**src/rtl/dadda_pkg.sv**
```systemverilog
// Shared definitions for the 8x8 Dadda multiplier wrapper and its
// multiply-accumulate back end: operand/product widths and FSM state encoding.
package dadda_pkg;

  localparam int PROD_W = 16;
  localparam int OPND_W = 8;

  typedef enum logic [1:0] {
    IDLE = 2'd0,
    ACC  = 2'd1,
    DONE = 2'd2
  } state_e;

endpackage

```
**src/rtl/dadda_mac_acc_if.sv**
```systemverilog
// Handshake bundle between a product source/result consumer (master) and the
// dadda_mac_acc accumulator (slave).
interface dadda_mac_acc_if
  import dadda_pkg::*;
#(
  parameter int PW    = PROD_W,
  parameter int AW    = 24,
  parameter int CNT_W = 8
);

  logic             start;
  logic [CNT_W-1:0] len;
  logic             in_valid;
  logic             in_ready;
  logic [PW-1:0]    prod;
  logic             out_valid;
  logic             out_ready;
  logic [AW-1:0]    acc_out;
  logic             busy;
  logic             ovf;

  modport master (
    output start, len, in_valid, prod, out_ready,
    input  in_ready, out_valid, acc_out, busy, ovf
  );

  modport slave (
    input  start, len, in_valid, prod, out_ready,
    output in_ready, out_valid, acc_out, busy, ovf
  );

endinterface

```
**src/rtl/dadda_acc_add.sv**
```systemverilog
// Combinational AW-bit accumulate adder with carry-out. With DADDA_MAC_SAT_EN
// defined the sum clamps to all ones on carry; otherwise it wraps modulo 2^AW.
module dadda_acc_add #(
  parameter int AW = 24,
  parameter int PW = 16
) (
  input  logic [AW-1:0] acc,
  input  logic [PW-1:0] prod,
  output logic [AW-1:0] sum,
  output logic          carry
);

  logic [AW:0] raw;

  assign raw   = {1'b0, acc} + (AW + 1)'(prod);
  assign carry = raw[AW];

`ifdef DADDA_MAC_SAT_EN
  // Once clamped, any further add carries again (or adds zero), so the clamp holds.
  assign sum = carry ? '1 : raw[AW-1:0];
`else
  assign sum = raw[AW-1:0];
`endif

endmodule

```
**src/rtl/dadda_mac_acc.sv**
```systemverilog
// Sequential multiply-accumulate back end: sums `len` products into a wide
// register and holds the total under a valid/ready handshake. Optional
// saturation is selected with DADDA_MAC_SAT_EN (see dadda_acc_add).
module dadda_mac_acc
  import dadda_pkg::*;
#(
  parameter int PW    = PROD_W,
  parameter int AW    = 24,
  parameter int CNT_W = 8
) (
  input  logic           clk,
  input  logic           rst,
  dadda_mac_acc_if.slave bus
);

  state_e           state, state_nxt;
  logic [CNT_W-1:0] cnt;
  logic [AW-1:0]    acc;
  logic [AW-1:0]    sum;
  logic             carry;
  logic             ovf_q;
  logic             accept;
  logic             launch;

  assign accept = (state == ACC) && bus.in_valid;
  assign launch = (state == IDLE) && bus.start;

  dadda_acc_add #(.AW(AW), .PW(PW)) u_add (
    .acc   (acc),
    .prod  (bus.prod),
    .sum   (sum),
    .carry (carry)
  );

  // NOTE: sequential state uses non-blocking assignments so every register
  // samples pre-edge values; rst is in the sensitivity list to act asynchronously.
  always_ff @(posedge clk or posedge rst) begin
    if (rst) state <= IDLE;
    else     state <= state_nxt;
  end

  // NOTE: defaulting state_nxt before the case keeps every path assigned, so no latch.
  always_comb begin
    state_nxt = state;
    unique case (state)
      IDLE:    if (bus.start) state_nxt = (bus.len != '0) ? ACC : DONE;
      ACC:     if (accept && cnt == CNT_W'(1)) state_nxt = DONE;
      DONE:    if (bus.out_ready) state_nxt = IDLE;
      default: state_nxt = IDLE;
    endcase
  end

  // Accumulator, remaining count and sticky overflow; start outside IDLE is ignored.
  always_ff @(posedge clk or posedge rst) begin
    if (rst) begin
      acc   <= '0;
      cnt   <= '0;
      ovf_q <= 1'b0;
    end else if (launch) begin
      acc   <= '0;
      cnt   <= bus.len;
      ovf_q <= 1'b0;
    end else if (accept) begin
      acc <= sum;
      cnt <= cnt - CNT_W'(1);
      if (carry) ovf_q <= 1'b1;
    end
  end

  assign bus.in_ready  = (state == ACC);
  assign bus.out_valid = (state == DONE);
  assign bus.busy      = (state != IDLE);
  assign bus.acc_out   = acc;
  assign bus.ovf       = ovf_q;

endmodule

```
**src/flat_wrapper.sv**
```systemverilog
// flat-port wrapper written by rule: the top's interface ports become plain ports
module dadda_mac_acc_flat import dadda_pkg::*;
#(
  parameter int PW    = PROD_W,
  parameter int AW    = 24,
  parameter int CNT_W = 8
)
  (clk, rst, bus_start, bus_len, bus_in_valid, bus_prod, bus_out_ready, bus_in_ready, bus_out_valid, bus_acc_out, bus_busy, bus_ovf);
  dadda_mac_acc_if #(.PW(PW), .AW(AW), .CNT_W(CNT_W)) bus_i ();
  input  logic clk;
  input  logic rst;
  input wire logic [$bits(bus_i.start)-1:0] bus_start;
  input wire logic [$bits(bus_i.len)-1:0] bus_len;
  input wire logic [$bits(bus_i.in_valid)-1:0] bus_in_valid;
  input wire logic [$bits(bus_i.prod)-1:0] bus_prod;
  input wire logic [$bits(bus_i.out_ready)-1:0] bus_out_ready;
  output wire logic [$bits(bus_i.in_ready)-1:0] bus_in_ready;
  output wire logic [$bits(bus_i.out_valid)-1:0] bus_out_valid;
  output wire logic [$bits(bus_i.acc_out)-1:0] bus_acc_out;
  output wire logic [$bits(bus_i.busy)-1:0] bus_busy;
  output wire logic [$bits(bus_i.ovf)-1:0] bus_ovf;
  assign bus_i.start = bus_start;
  assign bus_i.len = bus_len;
  assign bus_i.in_valid = bus_in_valid;
  assign bus_i.prod = bus_prod;
  assign bus_i.out_ready = bus_out_ready;
  assign bus_in_ready = bus_i.in_ready;
  assign bus_out_valid = bus_i.out_valid;
  assign bus_acc_out = bus_i.acc_out;
  assign bus_busy = bus_i.busy;
  assign bus_ovf = bus_i.ovf;
  dadda_mac_acc #(.PW(PW), .AW(AW), .CNT_W(CNT_W)) u_core (.clk(clk), .rst(rst), .bus(bus_i));
endmodule
```
**config.mk**
```make
export PLATFORM = ihp-sg13g2
export DESIGN_NAME = dadda_mac_acc_flat
export DESIGN_NICKNAME = d
export VERILOG_FILES = /design/src/rtl/dadda_pkg.sv /design/src/rtl/dadda_mac_acc_if.sv /design/src/rtl/dadda_acc_add.sv /design/src/rtl/dadda_mac_acc.sv /design/src/flat_wrapper.sv
export SDC_FILE = /design/constraint.sdc
export NUM_CORES = 1
export LEC_CHECK = 0
export BUFFER_PORTS_ARGS = -buffer_cell sg13g2_buf_1
export CAP_MARGIN = 30
export CORE_MARGIN = 25
export CORE_UTILIZATION = 30
export CTS_CLUSTER_DIAMETER = 100
export DETAILED_ROUTE_END_ITERATION = 8
export SETUP_SLACK_MARGIN = 0.2
export SLEW_MARGIN = 30
export SYNTH_ARGS = -nofsm -noshare
export SYNTH_HDL_FRONTEND = slang
export SYNTH_SLANG_ARGS = --single-unit
```
**constraint.sdc**
```tcl
create_clock -name clk -period 1.6 [get_ports clk]
set_input_delay 0.32 -clock clk [delete_from_list [all_inputs] [get_ports clk]]
set_output_delay 0.32 -clock clk [all_outputs]
set_load 0.02 [all_outputs]
```
# [Yosys cells after proc, flatten, opt, wreduce, memory -nomap -nowiden]
# Cells that the tools add are included.
# W data, S select, Z words.
[word_totals] register_bits=35 word_cells=34 inputBits=29
[classes] n_reduce_logical=10 n_mux=12 addsub=2 eq_ne=6
[ops] operator="$mux W24" n=2
[ops] operator="$add A24 B16 Y25" n=1
[ops] operator="$mux W8" n=2
[ops] operator="$eq A8 B1 Y1 const B" n=1
[ops] operator="$mux W2" n=4
[ops] operator="$reduce_bool A8 Y1" n=1
[ops] operator="$sub A8 B1 Y8 const B" n=1
[ops] operator="$pmux W2 S3" n=1
[ops] operator="$reduce_bool A2 Y1" n=3
[ops] operator="$ne A2 B2 Y1 const B" n=2
[ops] operator="$logic_and A1 B1 Y1" n=3
[ops] operator="$mux W1" n=3
[ops] operator="$reduce_and A3 Y1" n=1
[ops] operator="$eq A2 B1 Y1 const B" n=1
[ops] operator="$eq A2 B2 Y1 const B" n=1
[ops] operator="$logic_not A2 Y1" n=1
[ops] operator="$ne A2 B1 Y1 const B" n=1
[ops] operator="$reduce_and A2 Y1" n=1

# [Logic depth before layout (Yosys ltp)]
# Gate-level depths: netlist of the first run.
[depth] depth_word=5 depth_mapped=9

# [Modules after synthesis]
# Synthesis of the first run repeated with hierarchy kept, for this count alone.
[hier_totals] hier_cells=315 area_unflattened_um2=4513.0
[by_module_without_submodules] mod="dadda_mac_acc" seq_area_each_um2=1714.6 cells_each=148 area_each_um2=2789.5 n_inst=1
[by_module_without_submodules] mod="dadda_acc_add" seq_area_each_um2=0.0 cells_each=167 area_each_um2=1723.6 n_inst=1

# [Worst setup path before layout of the first run]
# OpenSTA, ideal clock, no wires.
[synth_path] path_kind="input -> register" from="input port bus_prod[0]" to="register u_core.acc[20] (netlist: u_core.bus.acc_out[20])" t_arrival_ns=1.619 setup_time_ns=0.122 n_path_buf=0 stages=9 setup_slack_ns=-0.141 path_cell_list="nand2_2 -> a221oi_1 -> nor4_2 -> o21ai_1 -> o21ai_1 -> a21oi_2 -> a22oi_1 -> nand2b_1 -> mux2_1"
[synth_via] elab_chain_len=3
[synth_rtl] element="start: declaration" line="flat_wrapper.sv:15" rtl="input wire logic [$bits(bus_i.prod)-1:0] bus_prod;"
[synth_rtl] element="$add A24 B16 Y25" line="dadda_acc_add.sv:15" rtl="assign raw = {1'b0, acc} + (AW + 1)'(prod);"
[synth_rtl] element="$mux W24" line="dadda_mac_acc.sv:63" rtl="end else if (accept) begin"
[synth_rtl] element="$mux W24" line="dadda_mac_acc.sv:59" rtl="end else if (launch) begin"
[synth_rtl] element="end signal: assignment" line="dadda_mac_acc.sv:64" rtl="acc <= sum;"
[synth_rtl] element="end: declaration" line="dadda_mac_acc.sv:18" rtl="logic [AW-1:0] acc;"
# Every way passes these cells. The select of a mux whose other input is x is not followed.
# A chain may end at the register's enable or synchronous reset.

# [Final worst setup path of the first run]
[layout_path] from="register u_core.acc[1] (netlist: u_core.bus.acc_out[1])" to="register u_core.acc[19] (netlist: u_core.bus.acc_out[19])"
[layout_via] elab_chain_len=3
[layout_rtl] element="$add A24 B16 Y25" line="dadda_acc_add.sv:15"
[layout_rtl] element="$mux W24" line="dadda_mac_acc.sv:63"
[layout_rtl] element="$mux W24" line="dadda_mac_acc.sv:59"
# Every way passes these cells. The select of a mux whose other input is x is not followed.

==> flow_summary.toml, run 1 <==
[run_status]
outcome = "finished with violations"
violations = "negative setup slack"

[floorplan]
ioPinCount = 57
initial_core_util = 0.308
die_h_um = 173
tap_cells = 0
rows = 32
die_w_um = 173
core_sq_um = 14800
dieArea_sq_um = 30000

[synth]
yosys_warnings = 1
synth_flop_cell = "dfrbpq_1"
synth_area_sq_um = 4560
yosysUniqueCellTypes = 30
synth_top_area_cell = "dfrbpq_1"
post-synth-top-area-fraction = 0.376
yosysSeqAreaShare = 0.376
synthCells = 338
synth_area_leaders = "dfrbpq_1 (38%), o21ai_1 (9.0%), nand2_1 (8.0%)"
syn_area_per_cell_sq_um = 13.5
ys_ff_latch = 35
synth_fp_nets = 367

[power]
combPwrFrac = 0.459
clkPwrFrac = 0.107
p_switching_mw = 1.51
p_sw_frac = 0.367
p_per_area_nw_per_um2 = 684
total_power_mw = 4.12
internal_power_mw = 2.61
peakVddDrop_mv = 7.57
leakage_nw = 568
seqPwrFrac = 0.435

[timing]
finClkSkew_ns = 0.00526
hold_viol = 0
max_freq_mhz = 558
min_period_ns = 1.79
setup_slack_ns = -0.193
timing.final.crit_share = 1.12
maxSlewHeadroom = 0.895
drv_fanout = 0
rsz0062_at_grt = "true"
slew_violations = 0
whs_ns = 0.260
worst_pin_slew_ns = 0.264
setup_viol = 17

[placement]
port_buffers = 56
place.detailed.hpwl_um = 9140
gp_congestion = 0.522
place_inst = 473

[worst_hold_path]
hold_path_class = "input port to register"

[clocking]
path_clk_slew_ns = 0.04
root_buffer = "buf_4"
clockBufferDepth = 2
cts_buffers = 9
htreeDepth = 3
clock_latency_ns = 0.23
cts_tree = "done"
cts_sinks = 35

[detailed_routing]
top_layer = "Metal5"
postRouteWirelength_um = 11800
dr_total_vias = 2905
viasPerCell = 5.71
drcViolationCount = 0
drtAntennaViolNets = 0
first_pass_iters = 4
wl_per_cell_um = 23.2
wl_metal3_um = 5020
wl_metal4_um = 378
drt_iter0_drc = 125
wirelength_metal2_um = 6380

[finish]
n_antenna_cell = 0
layout-drive-gt1-share = 0.120
multi_input_comb_area_sq_um = 2750
fin_nets = 535
regArea_sq_um = 1720
area_growth_pct = 32.1
final_common_cell = "buf_1"
layout.cells.non_filler = 509
fillers = 975
final_cell_mix = "buf_1 (143), nand2_1 (48), o21ai_1 (45)"
final_util = 0.407

[global_routing]
grt-ovfl-total = 0
antenna_found_initial = 0
grt_use_total = 0.0522
grt_max_degree = 9
grt_pass1_vias = 2882
grt_pass1_wl_um = 18200

[setup_path]
critPathCaptureType = "register"
setup.worst_path.start_class = "register"
crit_arrival_ns = 1.91
slowest_delay_ns = 0.20
path_buf_inv = 7
cp_max_fo = 4
path_cells = "buf_2, nor2_2, a221oi_1, buf_1, nor4_2, buf_2, o21ai_1, o21ai_1, buf_2, a21oi_2, a22oi_1, buf_2, buf_2, mux2_2, inv_2"
crit_required_ns = 1.72
path_class = "register to register"
cp_top_family = "buffers and inverters"
crit_slowest_cell = "dfrbpq_2"
cp_common_cell = "buf_2"

[flow_run]
cap_viol_max_count = 0
[worst reg2reg max path: cells and delay by family (launching register included)]
kind,cells,stage delay [ns]
AOI/OAI and AO/OA,5,0.44
and+or+nand+nor,2,0.24
buffers and inverters,7,0.64
DFF,1,0.20
muxes,1,0.17
[final timing paths]
check	startpoint	endpoint	slack, ns	cells past startpoint
max in group asynchronous	rst	u_core.bus.acc_out[1]	0.85	3
setup / recovery	u_core.bus.acc_out[1]	u_core.bus.acc_out[19]	-0.19	15
min in group asynchronous	rst	u_core.bus.acc_out[19]	0.55	3
setup reg to reg	u_core.bus.acc_out[1]	u_core.bus.acc_out[19]	-0.19	15
hold reg to reg	u_core.bus.ovf	u_core.bus.ovf	0.30	2
hold / removal	bus_len[4]	u_core.cnt[4]	0.26	3
[timing repair]
item,CTS,global route
setup endpoints to repair,19,22
hold buffers,0,0
setup buffers,9,13
cloned,0,0
pin swaps,14,34
resized for setup,14,18
[cells in the mapped netlist, types with 5 or more instances]
| master | count |
|---|---|
| nand2_1 | 50 |
| o21ai_1 | 45 |
| dfrbpq_1 | 35 |
| nor2_1 | 30 |
| inv_1 | 25 |
| a21oi_1 | 23 |
| nor3_1 | 17 |
| nand3_1 | 13 |
| a221oi_1 | 12 |
| xnor2_1 | 11 |
| a21o_1 | 8 |
| a22oi_1 | 7 |
| and2_1 | 7 |
| buf_1 | 7 |
| or3_1 | 7 |
| xor2_1 | 7 |
| nor4_1 | 6 |
| nor2b_1 | 5 |
[sequential cells by signal (all words and copies together), names as in the netlist]
signal	flops
u_core.bus.ovf	1
u_core.bus.acc_out	24
u_core.state	2
u_core.cnt	8
[metal layers]
layer	global-route usage	vias to the layer above
Metal1	-	1552
Metal3	0.0806	71
Metal2	0.134	1278
Metal4	0	4
Metal5	0	-
[metrics by stage]
| step | TNS (ns) | setup WS, ns | cell area (sq um) |
|---|---|---|---|
| floorplan | -0.585 | -0.134 | 4560 |
| global placement | -3.54 | -0.275 | 5550 |
| detailed placement | -4.62 | -0.392 | 5550 |
| CTS | -1.16 | -0.131 | 5860 |
| global route | -4.69 | -0.320 | 6030 |
| finish | -2.40 | -0.193 | 6030 |
[power groups by stage]
stage | clock, mW | combinational, mW | sequential [mW]
after CTS | 0.461 | 1.78 | 1.79
after detailed placement | 0 | 1.68 | 1.80
after global routing | 0.497 | 2.10 | 1.83
after floorplan | 0 | 0.956 | 1.88
final | 0.439 | 1.89 | 1.79
after global placement | 0 | 1.65 | 1.78
[layout make-up]
cell class / count / area share
Clock inverter: 5 / 0.00452
Sequential cell: 35 / 0.286
Timing Repair Buffer: 164 / 0.209
Clock buffer: 9 / 0.0217
Multi-Input combinational cell: 271 / 0.456
Inverter: 25 / 0.0229
[kinds of logic after synthesis]
logic type,Yosys count,share of synthesized area
DFF,35,0.376
buffers and inverters,32,0.0410
AOI/OAI and AO/OA,96,0.216
muxes,4,0.0163
xor gates and xnor gates,18,0.0573
and+or+nand+nor,153,0.294
Power figures use the tool's default switching activity.
==> run 2, diff against run 1 <==
- SYNTH_HIERARCHICAL: unset -> 1
==> run 2 against run 1 <==
Effect of this change:
- the flow still finishes with violations (negative setup slack)
- utilization grew 0.22 points
- maximum frequency increased by 1.8%
- clock skew increased by 0.00095 ns
- area after synthesis down 1.0%
- global-route usage is 0.33 points lower
- register-to-register slack gained 0.03 ns
- total power rose by 21%
- clock power about the same
- first-iteration DRC count is 34% higher
- setup slack improved by 0.031 ns
- cell count down 1.8%
- non-clock buffer count up 12
- highest routed layer is now Metal4
==> flow_summary.toml, run 2 <==
[setup_path]
slowest_delay_ns = 0.20
path_class = "input port to register"
path_cells = "buf_2, xnor2_1, nor3_2, o21ai_1, a221oi_1, nor4_2, o21ai_1, buf_2, buf_2, nand3_1, xnor2_1, a22oi_1, inv_1"
critPathCaptureType = "register"
cp_common_cell = "buf_2"
crit_slowest_cell = "a221oi_1"
r2r_slack_ns = -0.16
setup.worst_path.start_class = "input port"
cp_max_fo = 7
crit_arrival_ns = 1.87
crit_required_ns = 1.71

[floorplan]
core_sq_um = 14700
initial_core_util = 0.306
tap_cells = 0
ioPinCount = 57
dieArea_sq_um = 29800
die_w_um = 173
die_h_um = 173
rows = 32

[placement]
gp_congestion = 0.480
port_buffers = 56
post-place-ws_ns = -0.390
place.detailed.hpwl_um = 8250
place_inst = 445

[detailed_routing]
wirelength_metal2_um = 6330
drcViolationCount = 0
wl_metal4_um = 510
postRouteWirelength_um = 10800
dr_total_vias = 2804
wl_per_cell_um = 21.6
first_pass_iters = 4
viasPerCell = 5.61
wl_metal3_um = 3970
drt_iter0_drc = 168
drtAntennaViolNets = 0

[finish]
largest_register_ff_count = 24
fin_nets = 524
layout-drive-gt1-share = 0.116
area_growth_pct = 33.7
n_antenna_cell = 0
final_cell_mix = "buf_1 (159), inv_1 (48), a22oi_1 (32)"
final_common_cell = "buf_1"
layout.cells.non_filler = 500

[worst_hold_path]
hold_path_class = "input port to register"

[clocking]
path_clk_slew_ns = 0.04
clockBufferDepth = 2
cts_tree = "done"
clock_latency_ns = 0.23
root_buffer = "buf_4"
cts_buffers = 9
cts_sinks = 35
htreeDepth = 3
hold_buffers = 0

[timing]
min_period_ns = 1.76
finClkSkew_ns = 0.00622
maxSlewHeadroom = 0.879
worst_pin_slew_ns = 0.304
setup_viol = 19
drv_fanout = 0
timing.final.crit_share = 1.10
max_freq_mhz = 568
slew_violations = 0
rsz0062_at_grt = "true"
hold_viol = 0
setup_slack_ns = -0.161

[synth]
yosysUniqueCellTypes = 30
yosysMostFrequentCell = "inv_1"
yosysSeqAreaShare = 0.380
synth_area_leaders = "dfrbpq_1 (38%), xnor2_1 (9.6%), a22oi_1 (7.7%)"
synth_top_area_cell = "dfrbpq_1"
synth_fp_nets = 344
synth_flop_cell = "dfrbpq_1"
ys_ff_latch = 35
yosys_warnings = 5
synthCells = 315
synth_common_cells = "inv_1 (43), dfrbpq_1 (35), a22oi_1 (32)"
synth_area_sq_um = 4510
syn_area_per_cell_sq_um = 14.3
post-synth-top-area-fraction = 0.380

[power]
clkPwrFrac = 0.088
combPwrFrac = 0.522
internal_power_mw = 3.14
p_per_area_nw_per_um2 = 827
peakVddDrop_mv = 12.1
seqPwrFrac = 0.390
total_power_mw = 4.99
p_sw_frac = 0.371
p_switching_mw = 1.85
leakage_nw = 565

[global_routing]
grt_pass1_vias = 2688
antenna_found_initial = 0
grt_max_degree = 9
grt-ovfl-total = 0
grt_pass1_wl_um = 16700
grt_use_total = 0.0490

[run_status]
outcome = "finished with violations"
violations = "negative setup slack"

[flow_run]
cap_viol_max_count = 0
run 2: cell count changes after synthesis, moves of 7 or more:
cell,change
a22oi_1,+25
nor3_1,-9
inv_1,+18
xnor2_1,+19
nand2_1,-29
o21ai_1,-19
buf_1,-7
nand3_1,-7
run 2: cell families (layout without fill, tap and decap cells):
| family | Yosys count | count (layout) | synth area share |
|---|---|---|---|
| buffers and inverters | 50 | 235 | 0.0812 |
| and+or+nand+nor | 100 | 100 | 0.201 |
| DFF | 35 | 35 | 0.380 |
| xor gates and xnor gates | 42 | 42 | 0.135 |
| AOI/OAI and AO/OA | 88 | 88 | 0.202 |
run 2: path summary, 6_finish.rpt:
kind,from,endpoint,cells after the start
setup / recovery,bus_prod[8],u_core/bus.acc_out[20],13
hold / removal,bus_len[4],u_core/cnt[4],3
setup reg to reg,u_core/bus.acc_out[1],u_core/bus.acc_out[22],15
hold reg to reg,u_core/cnt[3],u_core/cnt[3],2
max in group asynchronous,rst,u_core/bus.acc_out[23],3
min in group asynchronous,rst,u_core/bus.acc_out[4],2
run 2: power groups by stage:
stage	sequential [mW]	combinational, mW	clock, mW
after global routing	1.98	2.90	0.493
after detailed placement	1.95	2.21	0
after floorplan	2.08	1.35	0
final	1.95	2.61	0.439
after CTS	1.94	2.43	0.454
after global placement	1.94	2.17	0
run 2: layout make-up:
class	instances	area, sq um
Inverter	43	234
Multi-Input combinational cell	230	2530
Clock buffer	11	145
Fill cell	966	8710
Timing Repair Buffer	176	1370
Clock inverter	5	27.2
Sequential cell	35	1720
run 2: layer usage:
metal   GRT usage  part of all wire
Metal4    0.00230             0.047
Metal5          0                 0
Metal2      0.138              0.59
Metal3     0.0649              0.37
run 2: worst max-delay path: cells and delay by family:
kind | cells | cell delay, ns
compound gates | 4 | 0.54
xor+xnor | 2 | 0.28
buf+inv | 4 | 0.37
simple gates | 3 | 0.35
run 2: through the flow:
step           TNS (ns)  utilization  hold slack [ns]  cell area (sq um)
3_3_place_gp      -3.69        0.367            0.276               5410
4_1_cts          -0.699        0.399            0.256               5890
2_1_floorplan    -0.869            -            0.263               4520
5_1_grt           -4.99        0.409            0.252               6030
6_report          -1.88        0.409            0.266               6030
3_5_place_dp      -4.40        0.367            0.278               5410
run 2: timing repair:
action	4_1_cts	5_1_grt
endpoints found under the setup margin	18	22
pin swaps	20	21
setup buffers	30	9
gates resized for setup	18	20
==> run 3, diff against run 2 <==
- REMOVE_ABC_BUFFERS: unset -> 1
==> run 3 against run 2 <==
Effect of this change:
- the flow still finishes with violations (negative setup slack)
- critical path depth up 1
- sequential power about the same
- combinational power shrank 6%
- clock power fell by 3%
- global-route usage decreased by 0.14 points
- hold slack better by 0.018 ns
==> flow_summary.toml, run 3 (synthesized netlist as in run 2, its figures left out) <==
[setup_path]
setup.worst_path.start_class = "register"
r2r_cells = 14
critPathCaptureType = "register"
cp_max_fo = 7
crit_required_ns = 1.71
path_class = "register to register"
crit_arrival_ns = 1.85

[clocking]
cts_sinks = 35
path_clk_slew_ns = 0.04
root_buffer = "buf_4"
cts_tree = "done"
clock_latency_ns = 0.22
cts_buffers = 9
clockBufferDepth = 2
htreeDepth = 3

[floorplan]
die_w_um = 173
ioPinCount = 57
tap_cells = 0
die_h_um = 173
rows = 32
initial_core_util = 0.306
core_sq_um = 14700
dieArea_sq_um = 29800

[finish]
fin_nets = 506
final_common_cell = "buf_1"
final_cell_mix = "buf_1 (145), inv_1 (48), a22oi_1 (32)"
layout-drive-gt1-share = 0.100
largest_register_ff_count = 24
layout.cells.non_filler = 480
n_antenna_cell = 0
area_growth_pct = 30.0

[power]
total_power_mw = 4.83
leakage_nw = 576
peakVddDrop_mv = 12.3
p_per_area_nw_per_um2 = 823

[global_routing]
grt_use_total = 0.0476
grt_pass1_wl_um = 16300
grt-ovfl-total = 0
grt_pass1_vias = 2658
grt_max_degree = 9
antenna_found_initial = 0

[timing]
whs_ns = 0.284
finClkSkew_ns = 0.00471
max_freq_mhz = 575
min_period_ns = 1.74
rsz0062_at_grt = "true"
maxSlewHeadroom = 0.814
setup_viol = 14
timing.final.crit_share = 1.09
drv_fanout = 0
tns_ns = -1.13
worst_pin_slew_ns = 0.466
hold_viol = 0
setup_slack_ns = -0.138
slew_violations = 0

[detailed_routing]
dr_total_vias = 2699
drtAntennaViolNets = 0
postRouteWirelength_um = 10300
drt_iter0_drc = 99
wl_per_cell_um = 21.4
drcViolationCount = 0
viasPerCell = 5.62
first_pass_iters = 4

[placement]
gp_congestion = 0.489
place_inst = 444
post-place-ws_ns = -0.374
place.detailed.hpwl_um = 8090
port_buffers = 56

[run_status]
violations = "negative setup slack"
outcome = "finished with violations"

[worst_hold_path]
hold_depth = 3
hold_path_class = "input port to register"

[flow_run]
cap_viol_max_count = 0
run 3: cell count changes in the layout (fill, tap and decap cells not counted), moves of 3 or more:
cell	before	now
nor2_2	4	1
buf_2	15	9
buf_1	159	145
nor2_1	21	24
run 3: area by class of cell:
type                    instances  area [sq um]
clock inverters                 5          27.2
clock buffers                   9           131
fillers                       971          8880
flip-flops and latches         35          1720
inverters                      43           234
multi-input cells             230          2530
repair buffers                158          1230
run 3: repair_timing:
item / CTS / global route
hold buffers: 0 / 0
setup buffers: 10 / 12
gates resized for setup: 10 / 18
pin swaps: 17 / 25
endpoints found under the setup margin: 17 / 18
run 3: metal layers:
metal / vias to the layer above / routed length [um] / track usage
Metal5: - / 0 / 0
Metal4: 0 / 291 / 0.00277
Metal3: 56 / 4380 / 0.0709
Metal2: 1199 / 5600 / 0.123
Metal1: 1444 / - / -
run 3: final timing paths:
check	startpoint	slack [ns]	endpoint
min in group asynchronous	rst	0.48	u_core/bus.acc_out[2]
max	u_core/bus.acc_out[8]	-0.14	u_core/bus.acc_out[17]
max in group asynchronous	rst	0.74	u_core/bus.acc_out[18]
min reg2reg	u_core/cnt[3]	0.29	u_core/cnt[3]
min	bus_len[6]	0.28	u_core/cnt[6]
max reg2reg	u_core/bus.acc_out[8]	-0.14	u_core/bus.acc_out[17]
run 3: per-stage QoR:
| step | util | instance area [sq um] |
|---|---|---|
| floorplan | - | 4380 |
| global placement | 0.367 | 5410 |
| detailed placement | 0.367 | 5410 |
| CTS | 0.386 | 5690 |
| global route | 0.398 | 5870 |
| finish | 0.398 | 5870 |
run 3: power by group:
part	internal [mW]	total, mW	switching (mW)
Clock	0.215	0.427	0.211
Sequential	1.71	1.95	0.240
Combinational	1.12	2.46	1.34
Total	3.04	4.83	1.79
run 3: worst max-delay path, stage by stage, from the launching register on:
cell and delay (ns):
dfrbpq_2 0.22, buf_1 0.09, a21oi_1 0.12, a21oi_1 0.10, a221oi_1 0.17, buf_2 0.13
nor4_2 0.04, nor4_2 0.17, o21ai_1 0.10, buf_2 0.11, buf_8 0.08, buf_2 0.07
xor2_1 0.10, a22oi_1 0.09, inv_1 0.04
